===== src/rtl/discrete_range_sequencer.sv =====
// discrete_range_sequencer
//   Sequences one "inside" draw for an integer variable: picks a uniformly
//   random choice index, reads that choice's [start:end] pair from the
//   discrete values table and returns a uniformly random value in the range.
//   Rejection sampling with a deterministic fallback bounds the latency.
// Ports
//   in_clock, in_reset_n           clock (rising edge), async active-low reset
//   in_start                       request pulse, sampled only in IDLE
//   in_variable_index              variable to randomize (latched on start)
//   in_number_of_choices           valid choices, 1..2**CH (0 -> error)
//   in_random                      free-running random word
//   out_table_enable               table read enable, high only in READ
//   out_table_variable_index       table address, upper field
//   out_table_choice_index         table address, lower field
//   in_table_start, in_table_end   table range, valid the cycle after enable
//   out_busy                       high in every state except IDLE
//   out_valid                      one-cycle result strobe
//   out_value, out_error           result, held until the next out_valid
module discrete_range_sequencer #(
    parameter int MAX_BIT_WIDTH_OF_INTEGER_VARIABLE = 8,
    parameter int MAX_BIT_WIDTH_OF_VARIABLES_INDEX  = 8,
    parameter int MAX_BIT_WIDTH_OF_DISCRETE_CHOICES = 4,
    parameter int MAX_RETRIES                       = 3
) (
    input  logic                                         in_clock,
    input  logic                                         in_reset_n,
    input  logic                                         in_start,
    input  logic [MAX_BIT_WIDTH_OF_VARIABLES_INDEX-1:0]  in_variable_index,
    input  logic [MAX_BIT_WIDTH_OF_DISCRETE_CHOICES:0]   in_number_of_choices,
    input  logic [MAX_BIT_WIDTH_OF_INTEGER_VARIABLE-1:0] in_random,
    output logic                                         out_table_enable,
    output logic [MAX_BIT_WIDTH_OF_VARIABLES_INDEX-1:0]  out_table_variable_index,
    output logic [MAX_BIT_WIDTH_OF_DISCRETE_CHOICES-1:0] out_table_choice_index,
    input  logic [MAX_BIT_WIDTH_OF_INTEGER_VARIABLE-1:0] in_table_start,
    input  logic [MAX_BIT_WIDTH_OF_INTEGER_VARIABLE-1:0] in_table_end,
    output logic                                         out_busy,
    output logic                                         out_valid,
    output logic [MAX_BIT_WIDTH_OF_INTEGER_VARIABLE-1:0] out_value,
    output logic                                         out_error
);
    localparam int INT = MAX_BIT_WIDTH_OF_INTEGER_VARIABLE;
    localparam int VI  = MAX_BIT_WIDTH_OF_VARIABLES_INDEX;
    localparam int CH  = MAX_BIT_WIDTH_OF_DISCRETE_CHOICES;
    localparam int RW  = $clog2(MAX_RETRIES) + 1;

    localparam logic [2:0] S_IDLE   = 3'd0;
    localparam logic [2:0] S_SELECT = 3'd1;
    localparam logic [2:0] S_READ   = 3'd2;
    localparam logic [2:0] S_LATCH  = 3'd3;
    localparam logic [2:0] S_RANGE  = 3'd4;
    localparam logic [2:0] S_DONE   = 3'd5;

    // Bit-smear: smallest 2**k-1 that is >= n.
    function automatic logic [INT-1:0] smear_int(input logic [INT-1:0] n);
        logic [INT-1:0] m;
        m = n;
        for (int i = 1; i < INT; i = i * 2) m = m | (m >> i);
        return m;
    endfunction

    function automatic logic [CH-1:0] smear_ch(input logic [CH-1:0] n);
        logic [CH-1:0] m;
        m = n;
        for (int i = 1; i < CH; i = i * 2) m = m | (m >> i);
        return m;
    endfunction

    logic [2:0]     state;
    logic [RW-1:0]  retry_q;
    logic [VI-1:0]  index_q;
    logic [CH:0]    count_q;
    logic [INT-1:0] start_q;
    logic [INT-1:0] span_q;

    logic           last_try;
    logic [CH-1:0]  count_m1;
    logic [CH-1:0]  c_draw;
    logic [CH-1:0]  c_fb;
    logic           c_ok;
    logic [INT-1:0] o_draw;
    logic           o_ok;
    logic [INT-1:0] val_acc;
    logic [INT-1:0] val_fb;

    assign last_try = (retry_q == RW'(MAX_RETRIES - 1));
    // count==2**CH wraps to all ones in CH bits, which is exactly count-1.
    assign count_m1 = count_q[CH-1:0] - CH'(1);
    assign c_draw   = in_random[CH-1:0] & smear_ch(count_m1);
    assign c_ok     = ({1'b0, c_draw} < count_q);
    // Only used when c_draw >= count, so count < 2**CH and fits CH bits.
    assign c_fb     = c_draw - count_q[CH-1:0];
    assign o_draw   = in_random & smear_int(span_q);
    assign o_ok     = (o_draw <= span_q);
    assign val_acc  = start_q + o_draw;
    assign val_fb   = start_q + o_draw - span_q - INT'(1);

    assign out_table_enable = (state == S_READ);
    assign out_busy         = (state != S_IDLE);
    assign out_valid        = (state == S_DONE);

    always_ff @(posedge in_clock or negedge in_reset_n) begin
        if (!in_reset_n) begin
            state                    <= S_IDLE;
            retry_q                  <= '0;
            index_q                  <= '0;
            count_q                  <= '0;
            start_q                  <= '0;
            span_q                   <= '0;
            out_table_variable_index <= '0;
            out_table_choice_index   <= '0;
            out_value                <= '0;
            out_error                <= 1'b0;
        end else begin
            case (state)
                S_IDLE: begin
                    if (in_start) begin
                        index_q <= in_variable_index;
                        count_q <= in_number_of_choices;
                        retry_q <= '0;
                        state   <= S_SELECT;
                    end
                end
                S_SELECT: begin
                    if (count_q == '0) begin
                        out_error <= 1'b1;
                        out_value <= '0;
                        state     <= S_DONE;
                    end else if (c_ok || last_try) begin
                        out_table_variable_index <= index_q;
                        out_table_choice_index   <= c_ok ? c_draw : c_fb;
                        state                    <= S_READ;
                    end else begin
                        retry_q <= retry_q + RW'(1);
                    end
                end
                S_READ: begin
                    retry_q <= '0;
                    state   <= S_LATCH;
                end
                S_LATCH: begin
                    start_q <= in_table_start;
                    span_q  <= in_table_end - in_table_start;
                    if (in_table_start > in_table_end) begin
                        out_error <= 1'b1;
                        out_value <= in_table_start;
                        state     <= S_DONE;
                    end else begin
                        state <= S_RANGE;
                    end
                end
                S_RANGE: begin
                    if (o_ok) begin
                        out_value <= val_acc;
                        out_error <= 1'b0;
                        state     <= S_DONE;
                    end else if (last_try) begin
                        out_value <= val_fb;
                        out_error <= 1'b0;
                        state     <= S_DONE;
                    end else begin
                        retry_q <= retry_q + RW'(1);
                    end
                end
                S_DONE:  state <= S_IDLE;
                default: state <= S_IDLE;
            endcase
        end
    end
endmodule


===== config.mk =====
export PLATFORM = asap7
export DESIGN_NAME = discrete_range_sequencer
export DESIGN_NICKNAME = d
export VERILOG_FILES = /design/src/rtl/discrete_range_sequencer.sv
export SDC_FILE = /design/constraint.sdc
export NUM_CORES = 1
export LEC_CHECK = 0
export ABC_AREA = 1
export BUFFER_PORTS_ARGS = -buffer_cell BUFx2_ASAP7_75t_R
export CORE_ASPECT_RATIO = 0.6
export CORE_UTILIZATION = 45
export CORNER = TC
export DETAILED_ROUTE_END_ITERATION = 6
export PLACE_DENSITY = 0.67
export SKIP_LAST_GASP = 1
export SLEW_MARGIN = 5
export SYNTH_ARGS = -nofsm -noshare
export SYNTH_HDL_FRONTEND = slang
export SYNTH_SLANG_ARGS = --single-unit

===== constraint.sdc =====
# times in ps, capacitances in fF
create_clock -name in_clock -period 1490 [get_ports in_clock]
set_input_delay 0 -clock in_clock [delete_from_list [all_inputs] [get_ports in_clock]]
set_output_delay 0 -clock in_clock [all_outputs]
set_load 10 [all_outputs]

==> results.md, run 1 <==
* Part of the cycle the worst path needs at 38.3%
* Seq/Total Area, Yosys at 35.9%
* GRT overflow at 0
* Area grow syn2layout at 22.9%
* Clock share of power at 5.7%
* Clock sinks at 56
* Synth warn at 1
* First-pass GRT wire length at 1.94 mm
* Die area at 183 sq um
* Hpwl dp at 953 um
* Die height at 10.9 um
* Synth area leader: DFFASRHQNx1
* Final-report hold violation count at 1
* Worst slew pin tran at 273 ps
* Cell count after synthesis at 474
* CTS Buffer Depth at 2
* RSZ-0062 raised after global routing: false
* Post-Layout Inst Area at 72.8 sq um
* Crit path to: out_value[7]
* Data required, critical path at 1534 ps
* Max cap viols at 0
* Core area at 127 sq um
* Largest net degree at the start of global routing at 57
* Routed Antenna Nets at 0
* HP Class: input pin to register
* Ant. Diodes at 0
* Max Slew Vio Count at 0
* Post-Place Worst Slack at 923 ps
* Post-synthesis instance area at 59.2 sq um
* Starting DRT DRC Count at 176
* H-Tree Depth at 2
* Critical Path Start: span_q[7]
* Worst Setup End Kind: register
* Power density over the cells at 5520 nW/um^2
* Crit start category: register
* Crit path max-delay cell type: DFFASRHQNx1
* Worst hold margin at -0.966 ps
* Nets at 706
* Initial Utilization at 46.5%
* Worst path cell trace: NAND2x2, NOR2x2, AOI21x1, NAND2x2, FAx1, FAx1, INVx1, FAx1, INVx1, NAND2x1, OAI21x1, AOI21x1, NOR2x1, OAI21x1, AND2x2, OAI21x1, AOI21x1
* Crit-path max FO at 6
* Status: complete, but fails checks
* Relative slew slack at 14.7%
* DRT Pass-1 Iters at 2
* Synth Area per Inst at 0.125 sq um
* Reg power frac at 23.7%
* Vias in the first global route at 4056
* Top-area cell type share of the netlist area at 35.9%
* Final Skew at 5.22 ps
* Ys flop type: DFFASRHQNx1
* Die Width at 16.8 um
* Async set or reset register ratio after synthesis at 100%
* Violated checks: hold timing
* Post-CTS setup buffer count at 0
* Final setup viols at 0
* Final setup margin at 919 ps
* Tot GR Track Use at 8.25%
* CTS tree: done
* Port Buf Inserts at 63
* Synth area leaders: DFFASRHQNx1 (36%), NOR2x1 (8.1%), AO21x1 (7.8%)
* Worst-skew pair later-pin latency at 62 ps
* Fraction of layout cells with a size suffix above 1 at 31.8%
* Most frequent cells in the layout: BUFx2 (131), INVx1 (87), DFFASRHQNx1 (56), TIEHIx1 (56), NOR2x1 (55)
* Lkg Pwr at 47.8 nW
* Max frequency at 1750 MHz
* IO Pins at 64
* Buf/Inv on CP at 2
* R2R Setup Slk at 919 ps
* Worst path top cell family by delay: adder cells
* Setup TNS Final at 0 ps
* Reg2reg end: out_value[7]
* Rows at 32
* Worst path max stage delay at 93 ps
* CTS Buf Count at 5
* Logic pwr share at 70.7%
* WS Path Type: register to register
* Gpl congestion at 0.588
* Worst vdd ir at 1510 uV
* Synth Register Bits at 56
* Root Driver: BUFx4
* Count of cell types in the netlist at 33
* Drt wl/cell at 1.67 um
* Fin util at 57.1%
* DRC at 0
* Sw Ratio at 51.7%
* Length in cells of the worst reg-to-reg path at 17
* P_int at 0.194 mW
* Worst reg2reg path startpoint: span_q[7]
* Number of cells on the critical path at 17
* Routed WL at 1.20 mm
* Placed instance area at 67.0 sq um
* Vias per inst at 6.33
* Switching power at 0.207 mW
* Fin crit period at 571 ps
* Clock slew at reported path FFs at 31 ps
* Post_cts resized at 0
* Routed vias at 4552
* Most common cell after layout, fill and taps aside: BUFx2
* Worst path arrival time at 615 ps
==> final cells by class <==
class | instances | area, sq um
clock buffer | 5 | 0.510
clock inverter | 3 | 0.277
fill | 718 | 54.6
inverter | 88 | 3.86
multi-input combinational | 316 | 33.0
sequential | 56 | 21.2
tap | 64 | 1.87
tie | 56 | 2.45
timing repair buffer | 131 | 9.55
==> power by group through the flow <==
stage	Clock (mW)	Combinational, mW	Sequential [mW]
6_report	0.0227	0.284	0.0950
5_1_grt	0.0242	0.298	0.0966
4_1_cts	0.0230	0.284	0.0949
3_5_place_dp	0	0.275	0.0964
3_3_place_gp	0	0.272	0.0961
2_1_floorplan	0	0.248	0.0918
==> worst register-to-register path: cells and delay by family (launching register included) <==
kind / cells / stage delay [ps]
AO/OA/AOI/OAI: 6 / 104
adder cells (fa/ha/maj): 3 / 158
buffers and inverters: 2 / 47
flip-flops: 1 / 93
AND/OR/NAND/NOR: 6 / 152
==> cell families (layout without fill, tap and decap cells) <==
group           count (synthesis)  count (layout)  share of synthesized area (%)
buf+inv                       101             227                           8.28
fa+ha+maj                      12              12                           4.14
simple gates                  157             157                           24.1
xor+xnor                       17              17                           4.66
compound gates                130             130                           22.9
flops                          56              56                           35.9
other cells                     1              56                         0.0739
==> Yosys cell counts (4+ instances only) <==
| library cell | instances |
|---|---|
| AND3x1 | 21 |
| INVx1 | 87 |
| NAND2x1 | 40 |
| AND2x2 | 21 |
| NAND2x2 | 4 |
| FAx1 | 12 |
| BUFx2 | 11 |
| AOI21x1 | 26 |
| DFFASRHQNx1 | 56 |
| OR3x1 | 6 |
| OA21x2 | 20 |
| XOR2x2 | 12 |
| AO21x1 | 53 |
| OAI21x1 | 21 |
| NOR2x1 | 55 |
==> how the worst min path moves through the flow <==
stage                               startpoint  cells past startpoint         end
after floorplan                     in_reset_n                      0  count_q[0]
after global placement    in_variable_index[7]                      2  index_q[7]
after detailed placement  in_variable_index[0]                      2  index_q[0]
after CTS                    in_table_start[5]                      4  start_q[5]
after global routing         in_table_start[5]                      4  start_q[5]
final                        in_table_start[5]                      4  start_q[5]
==> through the flow <==
step	std cells	power [mW]	hold slack, ps
after floorplan	529	0.340	-21.2
after global placement	643	0.369	27.2
after detailed placement	643	0.371	27.4
after CTS	717	0.402	0.271
after global routing	719	0.418	0.346
final	719	0.402	-0.966
==> per-layer routing <==
| layer | share of wire [%] | wire (um) | global-route usage, % | up-vias |
|---|---|---|---|---|
| M5 | 3.2 | 38 | 2.12 | 0 |
| M7 | 0 | 0 | 0 | - |
| M1 | - | - | - | 1775 |
| M3 | 41 | 495 | 13.7 | 293 |
| M2 | 43 | 520 | 22.4 | 2439 |
| M6 | 0 | 0 | 0 | 0 |
| M4 | 12 | 148 | 2.53 | 45 |
==> registers in the layout, indices dropped and copies added, names as in the netlist <==
register and count:
count_q 5, index_q 8, out_error 1, out_table_choice_index 4, out_table_variable_index 8, out_value 8, retry_q 3, span_q 8
start_q 8, state 3
==> repair_timing <==
| action | in CTS | in global routing |
|---|---|---|
| endpoints found under the setup margin | 0 | 0 |
| hold endpoints to repair | 92 | 3 |
| hold buffers | 66 | 2 |
Note: power is estimated with default switching activity, not from simulation.
==> inputs of run 2 (changes only) <==
--- a/config.mk
+++ b/config.mk
@@ -11,7 +11,7 @@
 export CORE_UTILIZATION = 45
 export CORNER = TC
 export DETAILED_ROUTE_END_ITERATION = 6
-export PLACE_DENSITY = 0.67
+export PLACE_DENSITY = 0.69
 export SKIP_LAST_GASP = 1
 export SLEW_MARGIN = 5
 export SYNTH_ARGS = -nofsm -noshare
==> constraint.sdc (replaced) <==
# times in ps, capacitances in fF
create_clock -name in_clock -period 516 [get_ports in_clock]
set_input_delay 0 -clock in_clock [delete_from_list [all_inputs] [get_ports in_clock]]
set_output_delay 0 -clock in_clock [all_outputs]
set_load 10 [all_outputs]
==> run 2 against run 1 <==
  * The flow still finishes with violations (hold timing)
  * Critical path depth is 1 higher
  * Clock power grew to 3.1 times the previous value
  * Via count is 4.0% higher
  * Sequential power grew to 2.8 times the previous value
  * Register-to-register slack worse by 900 ps
  * Sequential share of layout area is 1.1 points lower
  * Worst hold slack worse by 0.60 ps
  * Global-route usage is 0.27 points higher
  * Design area is 3.8% higher
  * Non-clock buffer count is 30 higher
  * Critical path type unchanged
==> results.md, run 2 (synthesis results as in run 1) <==
* Fin util at 59.3% (+2.2 points)
* Vias per inst at 6.32 (-0.21%)
* Initial Utilization at 46.5% (unchanged)
* Lkg Pwr at 51.1 nW (+7.0%)
* Fraction of layout cells with a size suffix above 1 at 34.9% (+3.1 points)
* CTS tree: done
* Routed Antenna Nets at 0 (unchanged)
* Final setup viols at 0 (unchanged)
* CTS Buffer Depth at 2 (unchanged)
* Worst vdd ir at 4630 uV (+210%)
* IO Pins at 64 (unchanged)
* Clock sinks at 56 (unchanged)
* Largest net degree at the start of global routing at 57 (unchanged)
* HP Class: input pin to async pin
* Worst slew pin tran at 236 ps (-37.0 ps)
* Violated checks: hold timing
* Status: complete, but fails checks
* Vias in the first global route at 4159 (+2.5%)
* Nets at 736 (+4.2%)
* Core area at 127 sq um (unchanged)
* Post-Layout Inst Area at 75.5 sq um (+3.8%)
* Max Slew Vio Count at 0 (unchanged)
* Die height at 10.9 um (unchanged)
* Routed WL at 1.27 mm (+5.2%)
* Max frequency at 2000 MHz (+14%)
* Post_cts resized at 0 (unchanged)
* First-pass GRT wire length at 2.01 mm (+3.6%)
* Worst-skew pair later-pin latency at 65 ps (+2 ps)
* Placed cells at 657 (+2.2%)
* Hpwl dp at 971 um (+1.9%)
* WS Path Type: register to register
* H-Tree Depth at 2 (unchanged)
* Relative slew slack at 26.2% (+12 points)
* Port Buf Inserts at 63 (unchanged)
* Data required, critical path at 560 ps (-974 ps)
* Placed instance area at 68.2 sq um (+1.8%)
* Rows at 32 (unchanged)
* Non-Filler Instances at 749 (+4.2%)
* Crit start category: register
* Most common cell after layout, fill and taps aside: BUFx2
* Starting DRT DRC Count at 108 (-39%)
* CTS Buf Count at 5 (unchanged)
* Drt wl/cell at 1.69 um (+1.0%)
* DRT Pass-1 Iters at 4 (+2)
* GRT overflow at 0 (unchanged)
* Area grow syn2layout at 27.6%
* DRC at 0 (unchanged)
* Final-report hold violation count at 7 (+6)
* Pwr Total at 1.20 mW (+200%)
* Worst hold margin at -1.56 ps (-0.598 ps)
* Die Width at 16.8 um (unchanged)
* Clock slew at reported path FFs at 37 ps (+6 ps)
* Most frequent cells in the layout: BUFx2 (138), INVx1 (86), DFFASRHQNx1 (56), TIEHIx1 (56), NOR2x1 (55)
* Worst Setup End Kind: register
* Power density over the cells at 15900 nW/um^2 (+190%)
* Max cap viols at 0 (unchanged)
* Worst path arrival time at 545 ps (-70 ps)
* Fin crit period at 501 ps (-69.7 ps)
* Gpl congestion at 0.590 (+0.34%)
* Root Driver: BUFx4
* Part of the cycle the worst path needs at 97.1% (+59 points)
* Ant. Diodes at 0 (unchanged)
* Routed vias at 4732 (+4.0%)
* Die area at 183 sq um (unchanged)
* Final Skew at 6.63 ps (+1.41 ps)
* Crit-path max FO at 4 (-2)
* Tot GR Track Use at 8.52% (+0.27 points)
## run 2: changes by cell type in the layout (fill, tap and decap cells not counted)
| cell | change |
|---|---|
| BUFx3 | +23 |
| CKINVDCx5p33 | +1 |
| INVx2 | +1 |
| INVx3 | -1 |
| BUFx2 | +7 |
| INVx1 | -1 |
## run 2: stage by stage
step / TNS (ps) / setup WS [ps]
after global placement: -6.09 / -5.86
final: 0 / 15.2
after detailed placement: -21.9 / -14.6
after CTS: 0 / 4.95
after floorplan: 0 / 2.12
after global routing: -4.28 / -4.28
## run 2: worst paths after layout
| path | from | endpoint | slack [ps] | depth (start not counted) |
|---|---|---|---|---|
| setup / recovery | span_q[5] | out_value[7] | 15 | 18 |
| hold / removal | in_reset_n | start_q[6] | -2 | 4 |
| setup reg to reg | span_q[5] | out_value[7] | 15 | 18 |
| hold reg to reg | out_table_variable_index[0] | out_table_variable_index[0] | 68 | 2 |
| max in group asynchronous | in_reset_n | out_value[7] | 458 | 4 |
| min in group in_clock | in_table_start[3] | span_q[3] | -1 | 5 |
## run 2: final cells by class
| class | count | area [sq um] |
|---|---|---|
| flip-flops and latches | 56 | 21.2 |
| repair buffers | 161 | 12.1 |
| tie cells | 56 | 2.45 |
| multi-input cells | 316 | 33.0 |
| clock buffers | 5 | 0.510 |
| inverters | 88 | 3.88 |
| well taps | 64 | 1.87 |
| clock inverters | 3 | 0.525 |
| fillers | 726 | 51.8 |
## run 2: per-layer routing
| metal | wire length (um) | share of wire (%) | up-vias | global-route usage [%] |
|---|---|---|---|---|
| M4 | 150 | 12 | 41 | 2.51 |
| M1 | - | - | 1834 | - |
| M2 | 542 | 43 | 2556 | 23.4 |
| M7 | 0 | 0 | - | 0 |
| M6 | 1 | 0.079 | 0 | 0 |
| M3 | 535 | 42 | 299 | 14.1 |
| M5 | 36 | 2.8 | 2 | 2.15 |
## run 2: what timing repair did
item | CTS | global route
hold buffers | 73 | 2
pin swaps | 1 | 12
endpoints found under the hold margin | 92 | 2
endpoints found under the setup margin | 2 | 2
setup buffers | 1 | 8
## run 2: critical path, stage by stage (launching register included)
cell and delay [ps]:
DFFASRHQNx1 81, NAND2x1 30, NOR2x2 15, AOI21x1 24
NAND2x2 15, FAx1 48, BUFx3 27, FAx1 22
INVx1 19, FAx1 36, INVx1 24, NAND2x1 21
OAI21x1 14, AOI21x1 18, NOR2x1 20, OAI21x1 20
AND2x2 23, OAI21x1 10, AOI21x1 12
## run 2: power breakdown
part | internal [mW] | total, mW | switching, mW
combinational | 0.355 | 0.872 | 0.517
sequential | 0.216 | 0.262 | 0.0459
clock | 0.0217 | 0.0696 | 0.0479
total | 0.593 | 1.20 | 0.610
==> inputs of run 3 (changes only) <==
--- a/config.mk
+++ b/config.mk
@@ -7,11 +7,13 @@
 export LEC_CHECK = 0
 export ABC_AREA = 1
 export BUFFER_PORTS_ARGS = -buffer_cell BUFx2_ASAP7_75t_R
-export CORE_ASPECT_RATIO = 0.6
+export CAP_MARGIN = 25
+export CORE_ASPECT_RATIO = 0.7
 export CORE_UTILIZATION = 45
 export CORNER = TC
 export DETAILED_ROUTE_END_ITERATION = 6
 export PLACE_DENSITY = 0.69
+export RECOVER_POWER = 25
 export SKIP_LAST_GASP = 1
 export SLEW_MARGIN = 5
 export SYNTH_ARGS = -nofsm -noshare
==> run 3 against run 2 <==
  * The run still ends with hold timing unresolved
  * Routed wire length decreased by 5.1%
  * Via count is 2.1% lower
  * Critical path depth stayed put
  * Register-to-register slack better by 9.7 ps
  * Highest routed layer is now M5
==> results.md, run 3 (synthesis results as in run 1) <==
* Crit-path max FO at 5 (+1)
* Violated checks: hold timing
* Relative slew slack at 18.7% (-7.6 points)
* Tot GR Track Use at 8.35% (-0.17 points)
* Most frequent cells in the layout: BUFx2 (136), INVx1 (86), DFFASRHQNx1 (56), TIEHIx1 (56), NOR2x1 (55)
* Die Width at 15.7 um (-6.5%)
* Fin crit period at 491 ps (-9.72 ps)
* Clock slew at reported path FFs at 34 ps (-3 ps)
* Most common cell after layout, fill and taps aside: BUFx2
* Pwr Total at 1.20 mW (about the same)
* Fraction of layout cells with a size suffix above 1 at 34.7% (-0.19 points)
* Largest net degree at the start of global routing at 57 (unchanged)
* Worst slew pin tran at 260 ps (+24.3 ps)
* FF+latch area at 21.2 sq um (unchanged)
* Post-Place Worst Slack at -30.5 ps (-15.9 ps)
* Hpwl dp at 938 um (-3.4%)
* Routed WL at 1.20 mm (-5.1%)
* CTS Buffer Depth at 2 (unchanged)
* Area grow syn2layout at 27.7% (about the same)
* Starting DRT DRC Count at 63 (-42%)
* RSZ-0062 raised after global routing: false
* Nets at 734 (-0.27%)
* Power density over the cells at 15900 nW/um^2 (about the same)
* CTS Buf Count at 5 (unchanged)
* R2R Setup Slk at 25 ps (+10 ps)
* Port Buf Inserts at 63 (unchanged)
* Final Skew at 5.61 ps (-1.02 ps)
* Max frequency at 2040 MHz (+2.0%)
* Worst vdd ir at 4040 uV (-13%)
* Die height at 11.6 um (+6.5%)
* Core area at 129 sq um (+1.4%)
* Clock sinks at 56 (unchanged)
* Lkg Pwr at 51.0 nW (-0.18%)
* Worst Setup End Kind: register
* Worst-skew pair later-pin latency at 63 ps (about the same)
* First-pass GRT wire length at 1.99 mm (-1.3%)
* Vias per inst at 6.15 (-2.6%)
* Final setup margin at 24.9 ps (+9.72 ps)
* Filler Cells Inserted at 719 (-0.96%)
* Final-report hold violation count at 15 (+8)
* Ant. Diodes at 0 (unchanged)
* GRT overflow at 0 (unchanged)
* CTS tree: done
* Non-Filler Instances at 753 (+0.53%)
* DRC at 0 (unchanged)
* Routed Antenna Nets at 0 (unchanged)
* Placed cells at 663 (+0.91%)
* Worst path arrival time at 536 ps (-10 ps)
* HP Class: input pin to async pin
* Initial Utilization at 45.8% (-0.62 points)
* Part of the cycle the worst path needs at 95.2% (-1.9 points)
* DRT Pass-1 Iters at 4 (unchanged)
* Worst hold margin at -2.16 ps (-0.595 ps)
* Data required, critical path at 560 ps (about the same)
* Multi-input gate area at 33.0 sq um (unchanged)
* Gpl congestion at 0.607 (+2.8%)
* Max cap viols at 0 (unchanged)
* Rows at 35 (+9.4%)
* WS Path Type: register to register
* Routed vias at 4634 (-2.1%)
* H-Tree Depth at 2 (unchanged)
* Post_cts resized at 0 (unchanged)
* IO Pins at 64 (unchanged)
* Max Slew Vio Count at 0 (unchanged)
* Status: complete, but fails checks
* Vias in the first global route at 4214 (+1.3%)
* Drt wl/cell at 1.59 um (-5.6%)
* Crit start category: register
* Root Driver: BUFx4
* Final setup viols at 0 (unchanged)
* Die area at 182 sq um (-0.42%)
[run 3: path summary, 6_finish.rpt]
| check | from | endpoint | cells past startpoint |
|---|---|---|---|
| min | in_reset_n | retry_q[1] | 2 |
| min in group in_clock | in_table_start[4] | span_q[4] | 5 |
| min reg2reg | out_table_variable_index[6] | out_table_variable_index[6] | 2 |
| max reg2reg | span_q[6] | out_value[7] | 18 |
| max in group asynchronous | in_reset_n | start_q[5] | 2 |
| max | span_q[6] | out_value[7] | 18 |
[run 3: power by group]
| part | switching (mW) | internal, mW | leakage (nW) | total [mW] |
|---|---|---|---|---|
| sequential | 0.0468 | 0.216 | 9.72 | 0.263 |
| clock | 0.0468 | 0.0217 | 0.995 | 0.0685 |
| combinational | 0.515 | 0.356 | 40.3 | 0.872 |
[run 3: area by class of cell]
type | instances | share of cell area [%]
multi-input combinational | 316 | 43.7
sequential | 56 | 28.1
timing repair buffer | 159 | 15.8
inverter | 88 | 5.13
tie | 56 | 3.24
tap | 70 | 2.70
clock inverter | 3 | 0.695
clock buffer | 5 | 0.675
[run 3: timing repair]
item	4_1_cts	5_1_grt
hold buffers	73	0
pin swaps	1	6
setup buffers	2	7
endpoints found under the setup margin	3	2
endpoints found under the hold margin	93	0
[run 3: metal layers]
layer / track usage [%] / share of wire, % / wire (um)
M7: 0 / 0 / 0
M6: 0 / 0 / 0
M5: 1.84 / 3.2 / 38
M4: 2.48 / 12 / 140
M3: 15.6 / 45 / 537
M2: 21.1 / 40 / 485
[run 3: critical path, cell delays in order, from the launching register on]
cell,delay (ps)
DFFASRHQNx1,76
NAND2x2,28
NOR2x2,18
AOI21x1,24
NAND2x2,16
FAx1,53
BUFx3,26
FAx1,23
INVx1,18
FAx1,29
INVx1,21
NAND2x1,18
OAI21x1,14
AOI21x1,19
NOR2x1,20
OAI21x1,19
AND2x2,25
OAI21x1,10
AOI21x1,12
[run 3: per-stage QoR]
stage                     TNS, ps  cell area [sq um]  utilization, %
after floorplan                 0               61.6               -
after global placement      -22.6               68.4            53.0
after detailed placement    -62.3               68.4            53.0
after CTS                       0               75.0            58.1
after global routing            0               75.6            58.5
final                           0               75.6            58.5
